File: src/rtl/ace_req_gen_if.sv
// rtl/ace_req_gen_if.sv - ACE read/write channel bundle between ace_req_gen and the interconnect
interface ace_req_gen_if #(
   parameter int ADDR_W = 32,
   parameter int DATA_W = 32
);
   logic              arvalid;
   logic              arready;
   logic [ADDR_W-1:0] araddr;
   logic [3:0]        arsnoop;

   logic              rvalid;
   logic              rready;
   logic [DATA_W-1:0] rdata;
   logic [3:0]        rresp;
   logic              rack;

   logic              awvalid;
   logic              awready;
   logic [ADDR_W-1:0] awaddr;
   logic [2:0]        awsnoop;

   logic              wvalid;
   logic              wready;
   logic [DATA_W-1:0] wdata;

   logic              bvalid;
   logic              bready;
   logic              wack;

   modport master (
      output arvalid, araddr, arsnoop,
      input  arready,
      input  rvalid, rdata, rresp,
      output rready, rack,
      output awvalid, awaddr, awsnoop,
      input  awready,
      output wvalid, wdata,
      input  wready,
      input  bvalid,
      output bready, wack
   );

   modport slave (
      input  arvalid, araddr, arsnoop,
      output arready,
      output rvalid, rdata, rresp,
      input  rready, rack,
      input  awvalid, awaddr, awsnoop,
      output awready,
      input  wvalid, wdata,
      output wready,
      output bvalid,
      input  bready, wack
   );
endinterface

File: src/rtl/ace_req_gen.sv
// rtl/ace_req_gen.sv - ACE request generator turning cache miss/upgrade/writeback commands into ACE transactions
// Define ACE_REQ_TIMEOUT_EN to add the 8-bit stall watchdog that aborts to IDLE and pulses ace_err.
module ace_req_gen #(
   parameter int ADDR_W = 32,
   parameter int DATA_W = 32
) (
   input  logic              clk,
   input  logic              reset,
   input  logic              read_req,
   input  logic              write_req,
   input  logic              invalid_req,
   input  logic              wb_req,
   input  logic [ADDR_W-1:0] req_addr,
   input  logic [DATA_W-1:0] wb_data,
   output logic              ace_ready,
   output logic [DATA_W-1:0] resp_data,
   output logic              resp_shared,
   output logic              resp_dirty,
   output logic              busy,
   output logic              ace_err,
   ace_req_gen_if.master     ace
);
   localparam logic [2:0] S_IDLE = 3'd0;
   localparam logic [2:0] S_AR   = 3'd1;
   localparam logic [2:0] S_R    = 3'd2;
   localparam logic [2:0] S_RACK = 3'd3;
   localparam logic [2:0] S_AW_W = 3'd4;
   localparam logic [2:0] S_B    = 3'd5;
   localparam logic [2:0] S_WACK = 3'd6;
   localparam logic [2:0] S_DONE = 3'd7;

   localparam logic [3:0] SNOOP_READ_SHARED = 4'b0001;
   localparam logic [3:0] SNOOP_READ_UNIQUE = 4'b0111;
   localparam logic [3:0] SNOOP_CLEAN_UNIQUE = 4'b1011;
   localparam logic [2:0] SNOOP_WRITE_BACK = 3'b011;

   logic [2:0]        state;
   logic [2:0]        state_nxt;
   logic [ADDR_W-1:0] addr_q;
   logic [DATA_W-1:0] data_q;
   logic [3:0]        snoop_q;
   logic [3:0]        snoop_sel;
   logic              any_req;
   logic              aw_done;
   logic              w_done;
   logic              aw_hs;
   logic              w_hs;
   logic              aw_fin;
   logic              w_fin;
   logic              timeout;
   logic              unused_rresp;

   assign any_req = read_req | write_req | invalid_req | wb_req;

   assign ace.arvalid = (state == S_AR);
   assign ace.araddr  = addr_q;
   assign ace.arsnoop = snoop_q;
   assign ace.rready  = (state == S_R);
   assign ace.rack    = (state == S_RACK);
   assign ace.awvalid = (state == S_AW_W) && !aw_done;
   assign ace.awaddr  = addr_q;
   assign ace.awsnoop = SNOOP_WRITE_BACK;
   assign ace.wvalid  = (state == S_AW_W) && !w_done;
   assign ace.wdata   = data_q;
   assign ace.bready  = (state == S_B);
   assign ace.wack    = (state == S_WACK);

   assign ace_ready = (state == S_DONE);
   assign busy      = (state != S_IDLE);
   assign ace_err   = timeout;

   // Only the shared/dirty bits of the R response are of interest here.
   assign unused_rresp = ^ace.rresp[1:0];

   // AW and W complete independently; a handshake this cycle counts as done.
   assign aw_hs  = ace.awvalid && ace.awready;
   assign w_hs   = ace.wvalid && ace.wready;
   assign aw_fin = aw_done || aw_hs;
   assign w_fin  = w_done || w_hs;

   always_comb begin
      snoop_sel = SNOOP_READ_SHARED;
      if (invalid_req) begin
         snoop_sel = SNOOP_CLEAN_UNIQUE;
      end else if (write_req) begin
         snoop_sel = SNOOP_READ_UNIQUE;
      end
   end

`ifdef ACE_REQ_TIMEOUT_EN
   logic [7:0] wd_cnt;
   logic       timed;

   assign timed   = (state == S_AR) || (state == S_R) || (state == S_AW_W) || (state == S_B);
   assign timeout = timed && (wd_cnt == 8'hFF);

   always_ff @(posedge clk) begin
      if (reset) begin
         wd_cnt <= 8'd0;
      end else if (state_nxt != state) begin
         wd_cnt <= 8'd0;
      end else if (timed) begin
         wd_cnt <= wd_cnt + 8'd1;
      end
   end
`else
   assign timeout = 1'b0;
`endif

   always_comb begin
      state_nxt = state;
      case (state)
         S_IDLE: begin
            if (wb_req) begin
               state_nxt = S_AW_W;
            end else if (any_req) begin
               state_nxt = S_AR;
            end
         end
         S_AR:   if (ace.arready) state_nxt = S_R;
         S_R:    if (ace.rvalid) state_nxt = S_RACK;
         S_RACK: state_nxt = S_DONE;
         S_AW_W: if (aw_fin && w_fin) state_nxt = S_B;
         S_B:    if (ace.bvalid) state_nxt = S_WACK;
         S_WACK: state_nxt = S_DONE;
         S_DONE: state_nxt = S_IDLE;
         default: state_nxt = S_IDLE;
      endcase
      if (timeout) begin
         state_nxt = S_IDLE;
      end
   end

   always_ff @(posedge clk) begin
      if (reset) begin
         state       <= S_IDLE;
         addr_q      <= '0;
         data_q      <= '0;
         snoop_q     <= 4'd0;
         aw_done     <= 1'b0;
         w_done      <= 1'b0;
         resp_data   <= '0;
         resp_shared <= 1'b0;
         resp_dirty  <= 1'b0;
      end else begin
         state <= state_nxt;
         if ((state == S_IDLE) && any_req) begin
            addr_q  <= req_addr;
            data_q  <= wb_data;
            snoop_q <= snoop_sel;
         end
         if (state == S_AW_W) begin
            aw_done <= aw_fin;
            w_done  <= w_fin;
         end else begin
            aw_done <= 1'b0;
            w_done  <= 1'b0;
         end
         if ((state == S_R) && ace.rvalid) begin
            resp_data   <= ace.rdata;
            resp_shared <= ace.rresp[3];
            resp_dirty  <= ace.rresp[2];
         end
      end
   end
endmodule
File: src/flat_wrapper.sv
// flat-port wrapper written by rule: the top's interface ports become plain ports
module ace_req_gen_flat 
#(
   parameter int ADDR_W = 32,
   parameter int DATA_W = 32
)
  (clk, reset, read_req, write_req, invalid_req, wb_req, req_addr, wb_data, ace_ready, resp_data, resp_shared, resp_dirty, busy, ace_err, ace_arvalid, ace_araddr, ace_arsnoop, ace_arready, ace_rvalid, ace_rdata, ace_rresp, ace_rready, ace_rack, ace_awvalid, ace_awaddr, ace_awsnoop, ace_awready, ace_wvalid, ace_wdata, ace_wready, ace_bvalid, ace_bready, ace_wack);
  ace_req_gen_if #(.ADDR_W(ADDR_W), .DATA_W(DATA_W)) ace_i ();
  input  logic clk;
  input  logic reset;
  input  logic read_req;
  input  logic write_req;
  input  logic invalid_req;
  input  logic wb_req;
  input  logic [ADDR_W-1:0] req_addr;
  input  logic [DATA_W-1:0] wb_data;
  output logic ace_ready;
  output logic [DATA_W-1:0] resp_data;
  output logic resp_shared;
  output logic resp_dirty;
  output logic busy;
  output logic ace_err;
  output wire logic [$bits(ace_i.arvalid)-1:0] ace_arvalid;
  output wire logic [$bits(ace_i.araddr)-1:0] ace_araddr;
  output wire logic [$bits(ace_i.arsnoop)-1:0] ace_arsnoop;
  input wire logic [$bits(ace_i.arready)-1:0] ace_arready;
  input wire logic [$bits(ace_i.rvalid)-1:0] ace_rvalid;
  input wire logic [$bits(ace_i.rdata)-1:0] ace_rdata;
  input wire logic [$bits(ace_i.rresp)-1:0] ace_rresp;
  output wire logic [$bits(ace_i.rready)-1:0] ace_rready;
  output wire logic [$bits(ace_i.rack)-1:0] ace_rack;
  output wire logic [$bits(ace_i.awvalid)-1:0] ace_awvalid;
  output wire logic [$bits(ace_i.awaddr)-1:0] ace_awaddr;
  output wire logic [$bits(ace_i.awsnoop)-1:0] ace_awsnoop;
  input wire logic [$bits(ace_i.awready)-1:0] ace_awready;
  output wire logic [$bits(ace_i.wvalid)-1:0] ace_wvalid;
  output wire logic [$bits(ace_i.wdata)-1:0] ace_wdata;
  input wire logic [$bits(ace_i.wready)-1:0] ace_wready;
  input wire logic [$bits(ace_i.bvalid)-1:0] ace_bvalid;
  output wire logic [$bits(ace_i.bready)-1:0] ace_bready;
  output wire logic [$bits(ace_i.wack)-1:0] ace_wack;
  assign ace_arvalid = ace_i.arvalid;
  assign ace_araddr = ace_i.araddr;
  assign ace_arsnoop = ace_i.arsnoop;
  assign ace_i.arready = ace_arready;
  assign ace_i.rvalid = ace_rvalid;
  assign ace_i.rdata = ace_rdata;
  assign ace_i.rresp = ace_rresp;
  assign ace_rready = ace_i.rready;
  assign ace_rack = ace_i.rack;
  assign ace_awvalid = ace_i.awvalid;
  assign ace_awaddr = ace_i.awaddr;
  assign ace_awsnoop = ace_i.awsnoop;
  assign ace_i.awready = ace_awready;
  assign ace_wvalid = ace_i.wvalid;
  assign ace_wdata = ace_i.wdata;
  assign ace_i.wready = ace_wready;
  assign ace_i.bvalid = ace_bvalid;
  assign ace_bready = ace_i.bready;
  assign ace_wack = ace_i.wack;
  ace_req_gen #(.ADDR_W(ADDR_W), .DATA_W(DATA_W)) u_core (.clk(clk), .reset(reset), .read_req(read_req), .write_req(write_req), .invalid_req(invalid_req), .wb_req(wb_req), .req_addr(req_addr), .wb_data(wb_data), .ace_ready(ace_ready), .resp_data(resp_data), .resp_shared(resp_shared), .resp_dirty(resp_dirty), .busy(busy), .ace_err(ace_err), .ace(ace_i));
endmodule
File: config.mk
export PLATFORM = ihp-sg13g2
export DESIGN_NAME = ace_req_gen_flat
export DESIGN_NICKNAME = d
export VERILOG_FILES = /design/src/rtl/ace_req_gen_if.sv /design/src/rtl/ace_req_gen.sv /design/src/flat_wrapper.sv
export SDC_FILE = /design/constraint.sdc
export NUM_CORES = 1
export LEC_CHECK = 0
export ABC_AREA = 1
export BUFFER_PORTS_ARGS = -buffer_cell sg13g2_buf_2
export CAP_MARGIN = 0
export CELL_PAD_IN_SITES_DETAIL_PLACEMENT = 0
export CELL_PAD_IN_SITES_GLOBAL_PLACEMENT = 1
export CORE_UTILIZATION = 33
export CTS_BUF_LIST = sg13g2_buf_8
export CTS_CLUSTER_SIZE = 5
export DETAILED_ROUTE_END_ITERATION = 7
export PLACE_DENSITY_LB_ADDON = 0.1
export SLEW_MARGIN = 10
export SYNTH_ARGS = -nofsm -noshare
export SYNTH_HDL_FRONTEND = slang
export SYNTH_SLANG_ARGS = --single-unit
File: constraint.sdc
create_clock -name clk -period 1.2 [get_ports clk]
set_clock_uncertainty 0.2 [all_clocks]
set_input_delay 0.24 -clock clk [delete_from_list [all_inputs] [get_ports clk]]
set_output_delay 0.24 -clock clk [all_outputs]
set_load 0.01 [all_outputs]
Word level (Yosys, flattened, before mapping)

Index checks and enable logic that the tools add are counted.

Register bits: 107
Bits of input ports: 111
Output and inout bits: 147
Word-level logic and storage cells: 50

Equal/unequal tests: 12
Mux-type cells: 9
Bitwise operators: 4
Reduce and logical (&&, ||, !) cells: 16

Operator list:

| kind               | count |
|---|---|
| $mux 3             | 7 |
| $pmux 3 s7         | 1 |
| $eq 3x3->1 const B | 4 |
| $logic_and 1x1->1  | 7 |
| $eq 3x2->1 const B | 2 |
| $ne 2x2->1 const B | 3 |
| $reduce_and 5->1   | 1 |
| $mux 4             | 1 |
| $reduce_or 2->1    | 2 |
| $eq 3x1->1 const B | 1 |
| $logic_not 3->1    | 1 |
| $ne 3x2->1 const B | 1 |
| $or 1x1->1         | 3 |
| $reduce_bool 3->1  | 1 |
| $logic_not 1->1    | 2 |
| $logic_or 1x1->1   | 2 |
| $ne 2x1->1 const B | 1 |
| $not 1->1          | 1 |

Depth between registers and ports, before layout

Gate-level depths: netlist of the first run.

Depth after elaboration: 7
Depth in mapped cells: 10
Mapped depth without buffers: 8

Worst setup path after synthesis of the first run

No wires, ideal clock.

Kind: register to register
From: reg u_core.state[1]
To: reg u_core.addr_q[13], in the netlist u_core.ace.araddr[13]
Library setup time: 0.122 ns
Arrival: 0.883 ns
Data required time: 0.878 ns
Setup slack: -0.005 ns
Cell stages (with the launch flop): 10
Path buffers: 3
Period minus slack after synthesis: 1.205 ns
Path through: dfrbpq_1 nor2_2 nand2_2 inv_2 nand2_1 buf_4 buf_8 buf_8 o21ai_1 a21oi_1

Longest elaborated chain between the ends: 2

Ends and longest elaborated chain:

| what                   | line               | RTL |
|---|---|---|
| from (decl)            | ace_req_gen.sv:37  | `logic [2:0] state;` |
| from (signal assigned) | ace_req_gen.sv:146 | `state <= state_nxt;` |
| $logic_not 3->1        | ace_req_gen.sv:147 | `if ((state == S_IDLE) && any_req) begin` |
| $logic_and 1x1->1      | ace_req_gen.sv:147 |  |
| to (signal assigned)   | ace_req_gen.sv:148 | `addr_q <= req_addr;` |
| to (decl)              | ace_req_gen.sv:39  | `logic [ADDR_W-1:0] addr_q;` |

Every way passes these cells.
A chain may end at the register's enable or synchronous reset.

Worst setup path after layout of the first run

From: reg u_core.state[1]
To: reg u_core.resp_shared

Longest elaborated chain between the ends: 2

Ends and longest elaborated chain:

| what                 | line               | RTL |
|---|---|---|
| $eq 3x2->1           | ace_req_gen.sv:159 | `if ((state == S_R) && ace.rvalid) begin` |
| $logic_and 1x1->1    | ace_req_gen.sv:159 |  |
| to (signal assigned) | ace_req_gen.sv:161 | `resp_shared <= ace.rresp[3];` |
| to (decl)            | ace_req_gen.sv:17  | `output logic resp_shared,` |

Every way passes these cells.

==> results of run 1 <==
[metrics by stage]
stage | instances | total power, mW | TNS (ps) | util (%)
finish | 1050 | 15.2 | -8430 | 58.5
global route | 1050 | 15.9 | -16750 | 58.5
CTS | 1030 | 14.6 | -3920 | 56.5
detailed placement | 907 | 11.3 | -5470 | 47.2
global placement | 907 | 11.2 | -4870 | 47.2
floorplan | 648 | 8.88 | 0 | -
[cells by family (layout without fill, tap and decap cells)]
kind of cell / after synthesis / in the layout / synth area share, %
other: 2 / 111 / 0.166
AOI/OAI and AO/OA: 206 / 206 / 21.4
DFF: 107 / 107 / 59.9
buffers and inverters: 181 / 583 / 14.3
and+or+nand+nor: 43 / 43 / 4.21
[critical path, delay by kind of cell (launching register included)]
family | cells | cell delay [ps]
compound gates | 2 | 190
buf+inv | 4 | 360
flops | 1 | 210
simple gates | 3 | 260
[worst min path at each step]
| stage | startpoint | end | slack (ps) | depth (start not counted) |
|---|---|---|---|---|
| floorplan | u_core.ace.arsnoop[3] | u_core.ace.arsnoop[3] | 90 | 2 |
| global placement | u_core.ace.wdata[19] | u_core.ace.wdata[19] | 70 | 2 |
| detailed placement | u_core.resp_data[24] | u_core.resp_data[24] | 80 | 2 |
| CTS | wb_data[28] | u_core.ace.wdata[28] | 2 | 3 |
| global route | req_addr[25] | u_core.ace.araddr[25] | 3 | 3 |
| finish | ace_rdata[10] | u_core.resp_data[10] | 10 | 3 |
[synth_stat cells (2+ instances only)]
master      n  area share (%)
a21oi_1   104              11
a22oi_1     2            0.25
nand2_1    12             1.0
buf_2       9            0.93
nand2_2     2            0.25
nand3_1     8            0.83
buf_1      48             4.0
buf_8       2            0.54
o21ai_1   100              10
inv_1     109             6.8
buf_4      11             1.8
nor2_1     10            0.83
and3_1      3            0.44
dfrbpq_1  107              60
nor2_2      2            0.25
nor3_1      4            0.41
[power groups by stage]
| stage | registers (mW) | logic [mW] | clock network, mW |
|---|---|---|---|
| 2_1_floorplan | 7.00 | 1.88 | 0 |
| 3_3_place_gp | 6.85 | 4.34 | 0 |
| 3_5_place_dp | 6.90 | 4.37 | 0 |
| 4_1_cts | 6.85 | 5.66 | 2.07 |
| 5_1_grt | 6.96 | 6.80 | 2.19 |
| 6_report | 6.84 | 6.35 | 1.98 |
[routing by layer]
layer | GRT usage (%) | vias up | routed length [um]
Metal3 | 12.4 | 46 | 10500
Metal5 | 0 | - | 8
Metal4 | 0.125 | 2 | 241
Metal1 | - | 2682 | -
Metal2 | 20.1 | 2120 | 13400
[cells in the final DEF (no fill, tap or decap)]
cell type / instances
nand3_1: 8
nor3_2: 4
and3_1: 3
nand2b_1: 1
dfrbpq_1: 104
inv_2: 2
buf_4: 11
nor2_1: 4
o21ai_1: 100
a21oi_1: 97
dfrbpq_2: 3
nor2_2: 8
nor2b_1: 1
inv_1: 122
nand2_2: 9
buf_16: 19
buf_1: 40
nand2_1: 5
dlygate4sd3_1: 80
a22oi_1: 2
tiehi: 109
buf_8: 38
buf_2: 269
tielo: 2
inv_4: 2
a21oi_2: 7
[flip-flops by register name, summed over array words and instances, names as in the netlist, 3 cells and up]
| signal | count |
|---|---|
| u_core.ace.araddr | 32 |
| u_core.state | 3 |
| u_core.ace.wdata | 32 |
| u_core.ace.arsnoop | 4 |
| u_core.resp_data | 32 |
[timing repair]
action | 4_1_cts | 5_1_grt
gates cloned | 0 | 0
hold endpoints to repair | 80 | 0
hold buffers | 80 | 0
endpoints found under the setup margin | 65 | 113
pin swaps | 12 | 33
setup buffers | 11 | 26
gates resized for setup | 56 | 49
[final cells by class]
cell class,count,area (sq um)
clock inverter,15,81.6
inverter,111,619
sequential,107,5250
clock buffer,17,401
tie,111,806
multi-input combinational,249,2360
timing repair buffer,440,5550
fill,1402,10700
==> impl_metrics.ini, run 1 <==
[placed_design]
hpwl_um = 18300
port_buffers = 251
dp_slack_ps = -122
place_congestion = 0.615
placed_area_sq_um = 12200

[floorplan]
nWellTaps = 0
die_x_um = 198
io_pins = 258
rows = 42
die_h_um = 198
start_util_pct = 34.0
core_sq_um = 25800
die_area_sq_um = 39100

[power]
power_frac_seq_pct = 45.1
pwr-share-comb_pct = 41.8
total_leakage_power_nw = 794
cellPowerDensity_nw_per_um2 = 1010
ir_drop_v = 0.00963
p_switching_mw = 3.99
p_int_mw = 11.2
swShare_pct = 26.3
power_frac_clock_pct = 13.1

[worst_setup_path]
endpoint_kind = flip-flop
worstPathRequired_ps = 1110
crit_chain = buf_1, buf_8, nand2_2, nor2_2, nand2_2, buf_8, buf_4, o21ai_1, a21oi_2
rr_worst_depth = 9
crit_end = u_core.resp_shared
critPathLaunch = u_core.state[1]
reg2reg_slack_ps = -140
arrival_ps = 1250
reg2reg_to = u_core.resp_shared
cpPeakStageDelay_ps = 210
r2r_start = u_core.state[1]
worstSetupStartpointType = flip-flop
path_class = flip-flop to flip-flop
crit_slowest_cell = dfrbpq_2
critPathMaxFanout = 8

[global_routing]
grt_pass1_wl_um = 34900
antenna_found_initial = 0
grt_pass1_vias = 5040
overflow = 0
grt_max_degree = 17
grt_use_total_pct = 7.94

[cells_and_area]
fin_area_sq_um = 15100
syn_to_final_growth_pct = 72.2
num-nets-final = 1148
drive_above_1_share_pct = 35.4
antenna_cells = 0

[outcome]
outcome = finished with violations
violations = max-fanout violations, negative setup slack

[timing]
setup_viol = 113
max_freq_mhz = 748
drv_fanout = 1
finalHoldWorstSlack_ps = 10.3
slew_violations = 0
fin_crit_sh_pct = 111
max_slew_margin_pct = 94.4
finalHoldViolations = 0
setup_slack_ps = -137
period_minus_slack_ps = 1340
max_slew.worst_pin.slew_ps = 141
rsz0062_at_grt = true

[drt]
wl_um = 24100
wl_per_cell_um = 22.9
drt_iter0_drc = 194
drc = 0
dr.pass1.iters = 4
drtAntennaViolNets = 0
vias = 4850
vias_per_cell = 4.62

[clock_tree]
clock_latency_ps = 230
clkTransAtPathRegs_ps = 30
cts.root.buffer_cell = buf_8
numCtsBuffers = 17
htree_num_levels = 4
clock-sinks = 107
cts_tree = built
cts.path.max_buffers = 2

[min_path]
hold_class = input pin to flip-flop

[job]
maxCapViolations = 0

[yosys]
synthFlopType = dfrbpq_1
synth_area_sq_um = 8750
netlist_instances = 539
yosysSeqAreaShare_pct = 59.9
synth_seq_cells = 107
avgSynthCellArea_sq_um = 16.2
yosysWarnings = 1
synth.distinct_cells = 22
No activity file was read; power rests on OpenSTA's default activity.
==> inputs of run 2 (changes only) <==
CORE_MARGIN = 20   (was unset)
==> run 2 against run 1 <==
  * The run still ends with max-fanout violations, negative setup slack unresolved
  * Fmax shrank 0.71%
  * Die area grew 5.1%
  * Non-clock buffer count up 1
==> impl_metrics.ini, run 2 (synthesized netlist as in run 1, its figures left out) <==
[outcome]
outcome = finished with violations
violations = max-fanout violations, negative setup slack

[global_routing]
grt_use_total_pct = 7.87
grt_max_degree = 17
antenna_found_initial = 0
overflow = 0
grt_pass1_wl_um = 36500
grt_pass1_vias = 5191

[job]
maxCapViolations = 0

[clock_tree]
clock_latency_ps = 230
clock-sinks = 107
clkTransAtPathRegs_ps = 30
numCtsBuffers = 17
cts.path.max_buffers = 2
htree_num_levels = 4
cts.root.buffer_cell = buf_8
cts_tree = built

[timing]
rsz0062_at_grt = true
fin_crit_sh_pct = 112
period_minus_slack_ps = 1350
max_slew.worst_pin.slew_ps = 173
finalHoldViolations = 0
drv_fanout = 1
setup_viol = 67
setup_slack_ps = -147
slew_violations = 0
max_slew_margin_pct = 93.1
tns_ps = -3130
max_freq_mhz = 743

[placed_design]
port_buffers = 251
place_congestion = 0.624
dp_slack_ps = -171
dp_cells = 911
placed_area_sq_um = 12200
hpwl_um = 19100

[power]
p_int_mw = 10.7
ir_drop_v = 0.0100
pwr-share-comb_pct = 39.4
total_leakage_power_nw = 813
cellPowerDensity_nw_per_um2 = 987
power_frac_clock_pct = 13.7
power_frac_seq_pct = 46.9
totalPowerFinal_mw = 14.6
swShare_pct = 26.6
p_switching_mw = 3.87

[worst_setup_path]
critPathMaxFanout = 3
arrival_ps = 1260
endpoint_kind = flip-flop
cpPeakStageDelay_ps = 200
crit_slowest_cell = dfrbpq_2
worstPathRequired_ps = 1120
worstSetupStartpointType = flip-flop
path_class = flip-flop to flip-flop
path_common_cell = buf_1
crit_chain = buf_2, buf_2, nand2_2, buf_1, buf_1, buf_1, buf_1, buf_1, a22oi_1, nor2b_2, nor2_1
reg2reg_slack_ps = -150

[floorplan]
rows = 42
die_h_um = 203
io_pins = 258
die_area_sq_um = 41100
core_sq_um = 25800
die_x_um = 203
nWellTaps = 0
start_util_pct = 34.0

[min_path]
hold_class = input pin to flip-flop

[cells_and_area]
fin_cells = 1051
mostFrequentLayoutCells = buf_2, inv_1, tiehi, dfrbpq_1
syn_to_final_growth_pct = 68.7
fin_area_sq_um = 14800
final_common_cell = buf_2
num-nets-final = 1149
fill_cells = 1390
antenna_cells = 0
drive_above_1_share_pct = 34.6

[drt]
drt_iter0_drc = 132
drc = 0
drtAntennaViolNets = 0
dr.pass1.iters = 4
vias_per_cell = 4.64
wl_um = 24600
vias = 4873
wl_per_cell_um = 23.4
-- run 2: final cells by class --
class | count | area (sq um) | share of cell area (%)
flip-flops and latches | 107 | 5250 | 35.6
clock inverters | 15 | 81.6 | 0.553
clock buffers | 17 | 401 | 2.72
multi-input cells | 249 | 2330 | 15.8
repair buffers | 441 | 5280 | 35.8
inverters | 111 | 613 | 4.16
tie cells | 111 | 806 | 5.46
-- run 2: what timing repair did --
item / CTS / global route
endpoints found under the hold margin: 72 / 5
gates resized for setup: 50 / 29
setup buffers: 27 / 10
endpoints found under the setup margin: 64 / 106
pin swaps: 14 / 26
hold buffers: 72 / 5
-- run 2: final timing paths --
| path | start | end | cells past startpoint |
|---|---|---|---|
| worst min-delay path | ace_rdata[1] | u_core.resp_data[1] | 3 |
| worst max-delay path | u_core.state[0] | u_core.state[2] | 11 |
| worst max register to register | u_core.state[0] | u_core.state[2] | 11 |
| worst min register to register | u_core.ace.wdata[4] | u_core.ace.wdata[4] | 2 |
-- run 2: critical path: cells and delay by family, from the launching register on --
kind,cells,cell delay [ps]
simple gates,3,230
flops,1,200
compound gates,1,90
buf+inv,7,510
-- run 2: power groups by stage --
stage	Combinational (mW)	Clock [mW]	Sequential [mW]
after global placement	4.35	0	6.84
after global routing	6.21	2.19	6.93
after floorplan	1.88	0	7.00
after detailed placement	4.39	0	6.88
final	5.74	1.99	6.83
after CTS	5.53	2.08	6.84
-- run 2: metrics by stage --
| step | util [%] | hold WS [ps] |
|---|---|---|
| floorplan | - | 90.7 |
| global placement | 47.3 | 74.1 |
| detailed placement | 47.3 | 77.8 |
| CTS | 56.2 | 0.00488 |
| global route | 57.3 | 2.71 |
| finish | 57.3 | 11.8 |
-- run 2: routing by layer --
layer | wire, um | GRT usage, %
Metal2 | 13200 | 19.1
Metal5 | 0 | 0
Metal3 | 11000 | 12.8
Metal4 | 372 | 0.289
